$ cat src/rtl/i2c_slave_regfile.sv
// I2C target with a byte-wide register file and auto-incrementing pointer.
// SCL/SDA are oversampled on PCLK; SDA is driven open-drain through sda_oe.
module i2c_slave_regfile #(
    parameter logic [6:0] SLAVE_ADDR = 7'h50,
    parameter int         REG_DEPTH  = 16,
    parameter int         PTR_W      = $clog2(REG_DEPTH)
) (
    input  logic             PCLK,
    input  logic             PRESETn,
    input  logic             scl_in,
    input  logic             sda_in,
    output logic             sda_oe,
    output logic             wr_valid,
    output logic [PTR_W-1:0] wr_addr,
    output logic [7:0]       wr_data,
    output logic             busy
);

    typedef enum logic [3:0] {
        ST_IDLE,
        ST_ADDR,
        ST_IGNORE,
        ST_ADDR_ACK,
        ST_PTR,
        ST_PTR_ACK,
        ST_WRITE,
        ST_WR_ACK,
        ST_READ,
        ST_MACK
    } state_t;

    state_t             state;
    logic [3:0]         bit_cnt;
    logic [7:0]         shift_reg;
    logic               rw;
    logic [PTR_W-1:0]   ptr;
    logic [7:0]         regs [REG_DEPTH];

    logic scl_s1, scl_s2, scl_d;
    logic sda_s1, sda_s2, sda_d;

    // Synchronizers reset to the idle-bus level so reset release never looks like an edge.
    // NOTE: every sequential assignment uses <= so all flops sample the same pre-edge values.
    always_ff @(posedge PCLK or negedge PRESETn) begin
        if (!PRESETn) begin
            scl_s1 <= 1'b1;
            scl_s2 <= 1'b1;
            scl_d  <= 1'b1;
            sda_s1 <= 1'b1;
            sda_s2 <= 1'b1;
            sda_d  <= 1'b1;
        end else begin
            scl_s1 <= scl_in;
            scl_s2 <= scl_s1;
            scl_d  <= scl_s2;
            sda_s1 <= sda_in;
            sda_s2 <= sda_s1;
            sda_d  <= sda_s2;
        end
    end

    logic             scl_rise;
    logic             scl_fall;
    logic             start_det;
    logic             stop_det;
    logic [7:0]       rx_byte;
    logic [PTR_W-1:0] ptr_inc;

    assign scl_rise  = scl_s2 & ~scl_d;
    assign scl_fall  = ~scl_s2 & scl_d;
    assign start_det = scl_s2 & scl_d & sda_d & ~sda_s2;
    assign stop_det  = scl_s2 & scl_d & ~sda_d & sda_s2;
    assign rx_byte   = {shift_reg[6:0], sda_s2};
    assign ptr_inc   = ptr + PTR_W'(1);

    always_ff @(posedge PCLK or negedge PRESETn) begin
        if (!PRESETn) begin
            state     <= ST_IDLE;
            bit_cnt   <= '0;
            shift_reg <= '0;
            rw        <= 1'b0;
            ptr       <= '0;
            sda_oe    <= 1'b0;
            wr_valid  <= 1'b0;
            wr_addr   <= '0;
            wr_data   <= '0;
            busy      <= 1'b0;
            // NOTE: the register file is small and must read back as zero after reset, so it is built from resettable flops rather than a RAM macro.
            for (int i = 0; i < REG_DEPTH; i++) begin
                regs[i] <= '0;
            end
        end else begin
            wr_valid <= 1'b0;
            if (start_det) begin
                state   <= ST_ADDR;
                bit_cnt <= '0;
                busy    <= 1'b1;
                sda_oe  <= 1'b0;
            end else if (stop_det) begin
                state   <= ST_IDLE;
                bit_cnt <= '0;
                busy    <= 1'b0;
                sda_oe  <= 1'b0;
            end else begin
                case (state)
                    ST_IDLE: begin
                    end

                    ST_ADDR: begin
                        if (scl_rise) begin
                            shift_reg <= rx_byte;
                            if (bit_cnt == 4'd7) begin
                                bit_cnt <= '0;
                                if (rx_byte[7:1] == SLAVE_ADDR) begin
                                    rw    <= rx_byte[0];
                                    state <= ST_ADDR_ACK;
                                end else begin
                                    state <= ST_IGNORE;
                                end
                            end else begin
                                bit_cnt <= bit_cnt + 4'd1;
                            end
                        end
                    end

                    ST_IGNORE: begin
                        sda_oe <= 1'b0;
                    end

                    // ACK states are entered with SDA released, so sda_oe doubles as the phase flag.
                    ST_ADDR_ACK: begin
                        if (scl_fall) begin
                            if (!sda_oe) begin
                                sda_oe <= 1'b1;
                            end else if (rw) begin
                                sda_oe    <= ~regs[ptr][7];
                                shift_reg <= {regs[ptr][6:0], 1'b0};
                                bit_cnt   <= 4'd1;
                                state     <= ST_READ;
                            end else begin
                                sda_oe  <= 1'b0;
                                bit_cnt <= '0;
                                state   <= ST_PTR;
                            end
                        end
                    end

                    ST_PTR: begin
                        if (scl_rise) begin
                            shift_reg <= rx_byte;
                            if (bit_cnt == 4'd7) begin
                                bit_cnt <= '0;
                                ptr     <= rx_byte[PTR_W-1:0];
                                state   <= ST_PTR_ACK;
                            end else begin
                                bit_cnt <= bit_cnt + 4'd1;
                            end
                        end
                    end

                    ST_PTR_ACK, ST_WR_ACK: begin
                        if (scl_fall) begin
                            if (!sda_oe) begin
                                sda_oe <= 1'b1;
                            end else begin
                                sda_oe  <= 1'b0;
                                bit_cnt <= '0;
                                state   <= ST_WRITE;
                            end
                        end
                    end

                    ST_WRITE: begin
                        if (scl_rise) begin
                            shift_reg <= rx_byte;
                            if (bit_cnt == 4'd7) begin
                                bit_cnt    <= '0;
                                regs[ptr]  <= rx_byte;
                                wr_valid   <= 1'b1;
                                wr_addr    <= ptr;
                                wr_data    <= rx_byte;
                                ptr        <= ptr_inc;
                                state      <= ST_WR_ACK;
                            end else begin
                                bit_cnt <= bit_cnt + 4'd1;
                            end
                        end
                    end

                    ST_READ: begin
                        if (scl_fall) begin
                            if (bit_cnt == 4'd8) begin
                                sda_oe  <= 1'b0;
                                bit_cnt <= '0;
                                state   <= ST_MACK;
                            end else begin
                                sda_oe    <= ~shift_reg[7];
                                shift_reg <= {shift_reg[6:0], 1'b0};
                                bit_cnt   <= bit_cnt + 4'd1;
                            end
                        end
                    end

                    // Master ACK continues the burst; first data bit goes out on the next SCL fall.
                    ST_MACK: begin
                        if (scl_rise) begin
                            ptr <= ptr_inc;
                            if (!sda_s2) begin
                                shift_reg <= regs[ptr_inc];
                                bit_cnt   <= '0;
                                state     <= ST_READ;
                            end else begin
                                state <= ST_IGNORE;
                            end
                        end
                    end

                    default: begin
                        state  <= ST_IDLE;
                        sda_oe <= 1'b0;
                    end
                endcase
            end
        end
    end

endmodule

$ cat config.mk
export PLATFORM = asap7
export DESIGN_NAME = i2c_slave_regfile
export DESIGN_NICKNAME = d
export VERILOG_FILES = /design/src/rtl/i2c_slave_regfile.sv
export SDC_FILE = /design/constraint.sdc
export NUM_CORES = 1
export LEC_CHECK = 0
export ABC_AREA = 1
export BUFFER_PORTS_ARGS = -buffer_cell BUFx2_ASAP7_75t_R
export CORE_MARGIN = 2
export CORE_UTILIZATION = 30
export CORNER = BC
export DETAILED_ROUTE_END_ITERATION = 10
export GPL_ROUTABILITY_DRIVEN = 0
export PLACE_DENSITY = 0.42
export SKIP_CTS_REPAIR_TIMING = 1
export SLEW_MARGIN = 40
export SYNTH_ARGS = -nofsm -noshare
export SYNTH_HDL_FRONTEND = slang
export SYNTH_SLANG_ARGS = --single-unit
$ cat constraint.sdc
# times in ps, capacitances in fF
create_clock -name PCLK -period 235 [get_ports PCLK]
set_input_delay 11.75 -clock PCLK [delete_from_list [all_inputs] [get_ports PCLK]]
set_output_delay 11.75 -clock PCLK [all_outputs]
set_load 1 [all_outputs]
==> results_dict.tcl, run 1 <==
set metrics [dict create \
    initial_core_util_pct 30.5 \
    grt_max_degree 49 \
    track_usage_pct 7.15 \
    internal-power_uw 1630 \
    core_um2 544 \
    multi_input_area_um2 86.8 \
    p_sw_uw 1150 \
    clk_path_buf_depth 2 \
    wirelength_mm 4.59 \
    gr-total-overflow 0 \
    dr.pass1.iters 3 \
    yosys_warnings 1 \
    ys_seq_elements 170 \
    finalCritPeriodShare_pct 102 \
    vdd_drop_max_mv 6.16 \
    layout-drive-gt1-share_pct 19.4 \
    cp_max_fo 15 \
    cts_tree "done" \
    worstPathRequired_ps 277 \
    synthTopCellsByArea "DFFASRHQNx1, OAI21x1, NAND2x1" \
    finalSetupViolations 5 \
    synth_ff_type "DFFASRHQNx1" \
    worst_pin_slew_ps 130 \
    hold_viol_final 0 \
    dp.final_hpwl_mm 3.27 \
    use_m4_pct 1.60 \
    drv_cap 0 \
    drt_iter0_drc 164 \
    fin_crit_ps 239 \
    skew_ps 18.0 \
    area_delta_synth_final_pct 18.7 \
    grt_pass1_vias 10100 \
    endpoint_kind "flop" \
    syn_area_per_cell_um2 0.136 \
    comb_power_share_pct 27.7 \
    diodes 0 \
    clkTransAtPathRegs_ps 13 \
    io-pin-count 19 \
    ant_nets 0 \
    chipWidth_um 27.5 \
    die-area_um2 757 \
    cts_buffers 17 \
    synth_most_common_cell "OAI21x1" \
    synthTopCellsByCount "OAI21x1, INVx1, DFFASRHQNx1" \
    synthArstFlopShare_pct 100 \
    synth_top_area_share_pct 38.9 \
    p_total_uw 2780 \
    preCtsSetupSlack_ps 5.96 \
    insertion_delay_ps 73 \
    status "complete, but fails checks" \
    swShare_pct 41.4 \
    synth_seq_area_share_pct 38.9 \
    stdcell_count 1683 \
    p_clk_share_pct 46.4 \
    finalSetupTns_ps -6.71 \
    timing.final.ws_setup_ps -4.38 \
    wl_per_cell_um 2.73 \
    hold_path_class "in2async" \
    use_m2_pct 17.1 \
    cp.arrival_ps 282 \
    crit_path_start_kind "flop" \
    io_buffers 18 \
    nNetsFinal 1502 \
    top_usage_layer "M2" \
    largest_register_ffs 128 \
    grt.m3_usage_pct 14.3 \
    rsz0062_at_grt "true" \
    cts_root_buffer "BUFx8" \
    dp.cells 1598 \
    clock.fmax_ghz 4.18 \
    syn_inst 1221 \
    fillCellCount 2746 \
    path_class "reg2reg" \
    power_density_nw_per_um2 14100 \
    synth_area_um2 166 \
    violations "setup timing" \
    rows 86 \
    slew_headroom_pct 59.5 \
    vias 11800 \
    seqCellArea_um2 64.4 \
    grt_pass1_wl_mm 6.51 \
    synth.distinct_cells 39 \
    synth_top_cell_by_area "DFFASRHQNx1" \
    pwr-share-seq_pct 26.0 \
    vias_per_cell 7.02 \
    slew_viol_final 0 \
    die_h_um 27.5 \
    htreeDepth 4 \
    p_leak_uw 0.115 \
    route.detailed.drc 0 \
    cts.sinks 170 \
]
-- cells by family after synthesis --
| kind of cell | share of synthesized area, % |
|---|---|
| flops | 38.9 |
| other cells | 0.0264 |
| buf+inv | 9.37 |
| xor+xnor | 0.290 |
| simple gates | 20.7 |
| compound gates | 30.8 |
-- routing by layer --
layer  routed length [um]  up-vias  part of all wire [%]
M7                      0        -                     0
M6                      0        0                     0
M5                     83        0                   1.8
M4                    201       50                   4.4
M3                   2270      350                    50
M2                   2030     7042                    44
M1                      -     4369                     -
-- area by class of cell --
cell class / count / share of cell area [%]
clock buffers: 20 / 2.91
clock inverters: 12 / 1.06
inverters: 189 / 4.38
multi-input cells: 785 / 44.1
flip-flops and latches: 170 / 32.7
well taps: 172 / 2.55
tie cells: 170 / 3.78
repair buffers: 165 / 8.47
-- layout by cell type (no fill, tap or decap), types with 16 or more instances in the layout --
cell type	synthesis	routed
BUFx6f	11	27
DFFASRHQNx1	170	170
NOR2x2	9	17
AOI21x1	72	72
BUFx3	18	95
NAND2x1	135	129
TIEHIx1	1	170
AOI22x1	69	69
NOR2x1	127	119
BUFx2	42	34
AO21x1	56	53
OAI21x1	184	184
OAI22x1	30	30
BUFx16f	0	16
NAND2x2	15	21
INVx1	179	177
NAND3x1	18	18
AND2x2	28	28
-- worst paths after layout --
| kind | start | slack (ps) | cells past startpoint | to |
|---|---|---|---|---|
| setup / recovery | ptr[1] | -4 | 11 | shift_reg[7] |
| hold / removal | PRESETn | 7 | 5 | regs[21] |
| setup reg to reg | ptr[1] | -4 | 11 | shift_reg[7] |
| hold reg to reg | sda_s1 | 31 | 1 | sda_s2 |
| max in group asynchronous | PRESETn | 166 | 5 | wr_addr[2] |
| min in group PCLK | sda_in | 10 | 7 | sda_s1 |
-- critical path, stage by stage, from the launching register on --
cell	delay, ps
DFFASRHQNx1	45
BUFx6f	19
NOR2x2	19
INVx2	13
BUFx12f	17
NOR2x2	11
NOR2x1	12
AOI21x1	13
NOR2x1	14
AOI21x1	10
NOR2x1	11
AOI21x1	9
-- power groups by stage --
stage	clock network, uW	registers (uW)	logic [uW]
after global placement	0	738	756
after detailed placement	0	738	753
after floorplan	0	714	593
final	1290	721	768
after global routing	1350	723	805
after CTS	1310	724	754
-- per-stage QoR --
step	util (%)	hold WS (ps)	area [um2]
4_1_cts	35.0	-60.6	190
3_3_place_gp	33.5	12.8	183
6_report	36.2	7.43	197
2_1_floorplan	-	-14.0	173
3_5_place_dp	33.5	12.9	183
5_1_grt	36.2	6.63	197
Power figures use the tool's default switching activity.
==> inputs of run 2 (changes only) <==
--- a/config.mk
+++ b/config.mk
@@ -12,7 +12,7 @@
 export CORNER = BC
 export DETAILED_ROUTE_END_ITERATION = 10
 export GPL_ROUTABILITY_DRIVEN = 0
-export PLACE_DENSITY = 0.42
+export HOLD_SLACK_MARGIN = 12.0
 export SKIP_CTS_REPAIR_TIMING = 1
 export SLEW_MARGIN = 40
 export SYNTH_ARGS = -nofsm -noshare
==> run 2 against run 1 <==
Against the previous run:
- the run now ends clean
- via count up 1.1%
- routed wire length is 13% lower
- count of clock-buffer cells in the layout increased by 4
- die area did not move
- worst hold slack better by 13 ps
- final cell count up 1.1%
- non-clock buffer count grew 19
- critical path type unchanged
- largest power group unchanged
==> results_dict.tcl, run 2 (synthesis gave the netlist of run 1 again) <==
set metrics [dict create \
    wl_m3_mm 2.05 \
    reg2reg_depth 8 \
    path_class "reg2reg" \
    use_m4_pct 1.48 \
    cp_max_fo 12 \
    final_common_cell "OAI21x1" \
    cts.sinks 170 \
    vias_per_cell 7.02 \
    p_leak_uw 0.117 \
    postLayoutCellArea_um2 197 \
    min_from "sda_in" \
    grt_max_degree 56 \
    cts_tree "done" \
    rsz0062_at_grt "true" \
    r2r-end "regs[77]" \
    worst_pin_slew_ps 182 \
    top_usage_layer "M2" \
    fillCellCount 2571 \
    dr.pass1.iters 4 \
    insertion_delay_ps 62 \
    final_cell_mix "OAI21x1, INVx1, DFFASRHQNx1, TIEHIx1, NAND2x1" \
    hold_path_class "in2reg" \
    slew_viol_final 0 \
    nNetsFinal 1521 \
    die_h_um 27.5 \
    grt_pass1_wl_mm 5.95 \
    dp.cells 1587 \
    min_to "sda_s1" \
    clk_path_buf_depth 2 \
    slowest_stage "DFFASRHQNx1" \
    gr-total-overflow 0 \
    track_usage_pct 6.27 \
    io-pin-count 19 \
    postPlaceCellArea_um2 181 \
    largest_register_ffs 128 \
    initial_core_util_pct 30.5 \
    finalSetupTns_ps 0 \
    wirelength_m2_mm 1.54 \
    stdcell_count 1701 \
    clock.fmax_ghz 4.32 \
    dp.final_hpwl_mm 2.87 \
    grt_pass1_vias 10200 \
    hold_depth 7 \
    core_um2 544 \
    cp_cell_sequence "INVx4 -> NOR2x1 -> AND3x2 -> BUFx6f -> AND3x1 -> AND2x2 -> NAND2x1 -> OAI21x1" \
    diodes 0 \
    cpPeakStageDelay_ps 50 \
    wl_per_cell_um 2.35 \
    cts_root_buffer "BUFx8" \
    io_buffers 18 \
    ant_nets 0 \
    cp.arrival_ps 274 \
    slew_headroom_pct 43.1 \
    crit_path_start_kind "flop" \
    finalSetupViolations 0 \
    rows 86 \
    endpoint_kind "flop" \
    clkTransAtPathRegs_ps 10 \
    layout-drive-gt1-share_pct 19.4 \
    crit-reg2reg-launch "state[3]" \
    whs_ps 20.6 \
    drt_iter0_drc 269 \
    vias 11900 \
    use_m2_pct 14.5 \
    htreeDepth 4 \
    route.detailed.drc 0 \
    wirelength_mm 4.00 \
    skew_ps 5.79 \
    hold_viol_final 0 \
    finalCritPeriodShare_pct 98.5 \
    cts_buffers 17 \
    die-area_um2 757 \
    post-route-util_pct 36.2 \
    route.m4.wl_um 339 \
    power_density_nw_per_um2 14200 \
    r2r_slack_ps 4 \
    grt.m3_usage_pct 13.0 \
    vdd_drop_max_mv 7.20 \
    drv_cap 0 \
    fin_crit_ps 231 \
    status "complete, no violations" \
    worstPathRequired_ps 278 \
    area_delta_synth_final_pct 18.8 \
    chipWidth_um 27.5 \
]
run 2: changes by cell type in the layout (fill, tap and decap cells not counted), sizes merged:
cell / before / now
INV: 197 / 196
BUF: 185 / 208
CKINVDC: 4 / 0
run 2: cell type report:
cell class              instances  area (um2)  share of cell area, %
multi-input cells             785        86.1                   43.7
flip-flops and latches        170        64.4                   32.7
repair buffers                184        18.1                   9.20
inverters                     189        8.62                   4.37
tie cells                     170        7.44                   3.77
clock buffers                  24        6.72                   3.41
well taps                     172        5.02                   2.55
clock inverters                 7       0.627                  0.318
run 2: power by group:
group | switching, uW | leakage [uW] | internal (uW) | total, uW
logic | 562 | 0.0930 | 203 | 765
registers | 33.9 | 0.0172 | 684 | 718
clock network | 490 | 0.00718 | 835 | 1320
run 2: worst max-delay path by stage:
| stage | startpoint | to | slack, ps | depth (start not counted) |
|---|---|---|---|---|
| after floorplan | state[3] | shift_reg[0] | 8 | 9 |
| after global placement | ptr[1] | shift_reg[4] | 6 | 9 |
| after detailed placement | state[0] | shift_reg[2] | 6 | 9 |
| after CTS | ptr[1] | shift_reg[2] | -0.9 | 9 |
| after global routing | bit_cnt[0] | regs[86] | -4 | 8 |
| final | state[3] | regs[77] | 4 | 8 |
run 2: metrics by stage:
step | power [uW] | setup WS (ps)
global route | 2890 | -3.72
finish | 2810 | 3.54
global placement | 1470 | 5.94
floorplan | 1310 | 8.46
CTS | 2800 | -0.906
detailed placement | 1480 | 6.48
run 2: per-layer routing:
metal,vias to the layer above,share of wire [%]
M4,43,8.5
M6,0,0
M5,0,1.7
M3,579,51
M2,6914,39
M1,4407,-
M7,-,0
run 2: critical path, delay by kind of cell (launching register included):
family	cells	cell delay, ps
compound gates	1	15
buf+inv	2	27
flops	1	50
simple gates	5	114
==> inputs of run 3 (changes only) <==
--- a/config.mk
+++ b/config.mk
@@ -8,7 +8,7 @@
 export ABC_AREA = 1
 export BUFFER_PORTS_ARGS = -buffer_cell BUFx2_ASAP7_75t_R
 export CORE_MARGIN = 2
-export CORE_UTILIZATION = 30
+export CORE_UTILIZATION = 45
 export CORNER = BC
 export DETAILED_ROUTE_END_ITERATION = 10
 export GPL_ROUTABILITY_DRIVEN = 0
==> run 3 against run 2 <==
Against the previous run:
- via count rose by 1.2%
- sequential share of layout area rose by 0.47 points
- register-to-register slack improved by 2 ps
- non-clock buffer count fell by 1
- critical path type unchanged
- largest cell class unchanged
- largest power group unchanged
- highest routed layer unchanged
==> results_dict.tcl, run 3 (synthesis gave the netlist of run 1 again) <==
set metrics [dict create \
    die_h_um 23.2 \
    finalSetupViolations 0 \
    cts_buffers 17 \
    timing.final.ws_setup_ps 5.70 \
    cp.arrival_ps 278 \
    htreeDepth 4 \
    slew_headroom_pct 63.5 \
    vias_per_cell 7.24 \
    r2r_slack_ps 6 \
    cp_cell_sequence "NOR2x1 -> NAND3x1 -> NOR2x2 -> AND2x4 -> NAND2x1 -> INVx3 -> NAND2x2 -> NAND2x1 -> OAI21x1" \
    seqCellArea_um2 64.4 \
    final_common_cell "OAI21x1" \
    layout-drive-gt1-share_pct 19.4 \
    worst_pin_slew_ps 117 \
    route.detailed.drc 0 \
    track_usage_pct 8.96 \
    p_leak_uw 0.113 \
    ant_nets 0 \
    preCtsSetupSlack_ps 5.63 \
    comb_power_share_pct 29.5 \
    endpoint_kind "flop" \
    gr-total-overflow 0 \
    fillCellCount 1977 \
    multi_input_area_um2 86.2 \
    wl_per_cell_um 2.41 \
    p_clk_share_pct 40.2 \
    io_buffers 18 \
    finalCritPeriodShare_pct 97.6 \
    wirelength_mm 4.03 \
    cp_max_fo 16 \
    p_total_uw 2440 \
    grt_max_degree 46 \
    final_cell_mix "OAI21x1, INVx1, DFFASRHQNx1, TIEHIx1, NAND2x1" \
    vdd_drop_max_mv 7.15 \
    vias 12100 \
    insertion_delay_ps 67 \
    status "complete, no violations" \
    fin_crit_ps 229 \
    reg2reg_depth 9 \
    chipWidth_um 23.2 \
    slowest_stage "DFFASRHQNx1" \
    grt_pass1_vias 10200 \
    r2r-end "regs[58]" \
    cpMostUsedCell "NAND2x1" \
    die-area_um2 538 \
    slew_viol_final 0 \
    initial_core_util_pct 45.9 \
    path_class "reg2reg" \
    core_um2 361 \
    pwr-share-seq_pct 30.4 \
    dp.final_hpwl_mm 2.87 \
    stdcell_count 1669 \
    finalSetupTns_ps 0 \
    dr.pass1.iters 4 \
    cpPeakStageDelay_ps 48 \
    diodes 0 \
    largest_register_ffs 128 \
    hold_viol_final 0 \
    post-route-util_pct 53.8 \
    clock.fmax_ghz 4.36 \
    worstPathRequired_ps 284 \
    drv_cap 0 \
    drt_iter0_drc 226 \
    swShare_pct 45.0 \
    dp.cells 1548 \
    power_density_nw_per_um2 12600 \
    clkTransAtPathRegs_ps 16 \
    crit_path_start_kind "flop" \
    rows 70 \
    nNetsFinal 1520 \
    cts_tree "done" \
    grt_pass1_wl_mm 6.00 \
    internal-power_uw 1340 \
    skew_ps 5.20 \
    cts_root_buffer "BUFx4" \
    p_sw_uw 1100 \
    crit-reg2reg-launch "bit_cnt[1]" \
    clk_path_buf_depth 2 \
    cts.sinks 170 \
    io-pin-count 19 \
    area_delta_synth_final_pct 17.1 \
    hold_path_class "in2async" \
    rsz0062_at_grt "true" \
]
[run 3: cell count changes in the layout (fill, tap and decap cells not counted), moves of 4 or more]
cell,delta
BUFx3,+13
BUFx16f,-16
BUFx6f,-15
BUFx12,-5
CKINVDCx6p67,+4
BUFx10,+16
[run 3: metal layers]
layer,vias up,GRT usage (%),routed length (um)
M1,4406,-,-
M2,6985,22.3,1600
M3,649,18.1,2030
M4,45,1.91,343
M5,0,1.23,54
M6,0,0,0
M7,-,0,0
[run 3: area by class of cell]
type	instances	share of cell area, %
clock buffers	19	1.86
clock inverters	13	1.50
inverters	189	4.42
multi-input cells	785	44.4
flip-flops and latches	170	33.2
well taps	140	2.10
tie cells	170	3.83
repair buffers	183	8.76
[run 3: worst max-delay path by stage]
stage | startpoint | to | slack [ps] | cells past startpoint
floorplan | state[3] | shift_reg[0] | 8 | 9
global placement | bit_cnt[1] | regs[54] | 8 | 9
detailed placement | bit_cnt[1] | regs[63] | 6 | 9
CTS | bit_cnt[1] | regs[58] | -0.4 | 9
global route | bit_cnt[1] | regs[58] | -3 | 9
finish | bit_cnt[1] | regs[58] | 6 | 9
[run 3: per-stage QoR]
| stage | area (um2) | hold slack, ps |
|---|---|---|
| floorplan | 173 | -14.0 |
| global placement | 180 | 12.8 |
| detailed placement | 180 | 12.9 |
| CTS | 186 | -60.3 |
| global route | 194 | 21.2 |
| finish | 194 | 18.4 |
[run 3: power by group through the flow]
| stage | Combinational [uW] | Sequential [uW] | Clock [uW] |
|---|---|---|---|
| 2_1_floorplan | 593 | 714 | 0 |
| 3_3_place_gp | 702 | 760 | 0 |
| 3_5_place_dp | 701 | 761 | 0 |
| 4_1_cts | 702 | 745 | 985 |
| 5_1_grt | 750 | 744 | 1020 |
| 6_report | 718 | 741 | 980 |
[run 3: critical path: cells and delay by family (launching register included)]
family	cells	cell delay, ps
DFF	1	48
AOI/OAI and AO/OA	1	8
and+or+nand+nor	7	137
buffers and inverters	1	14
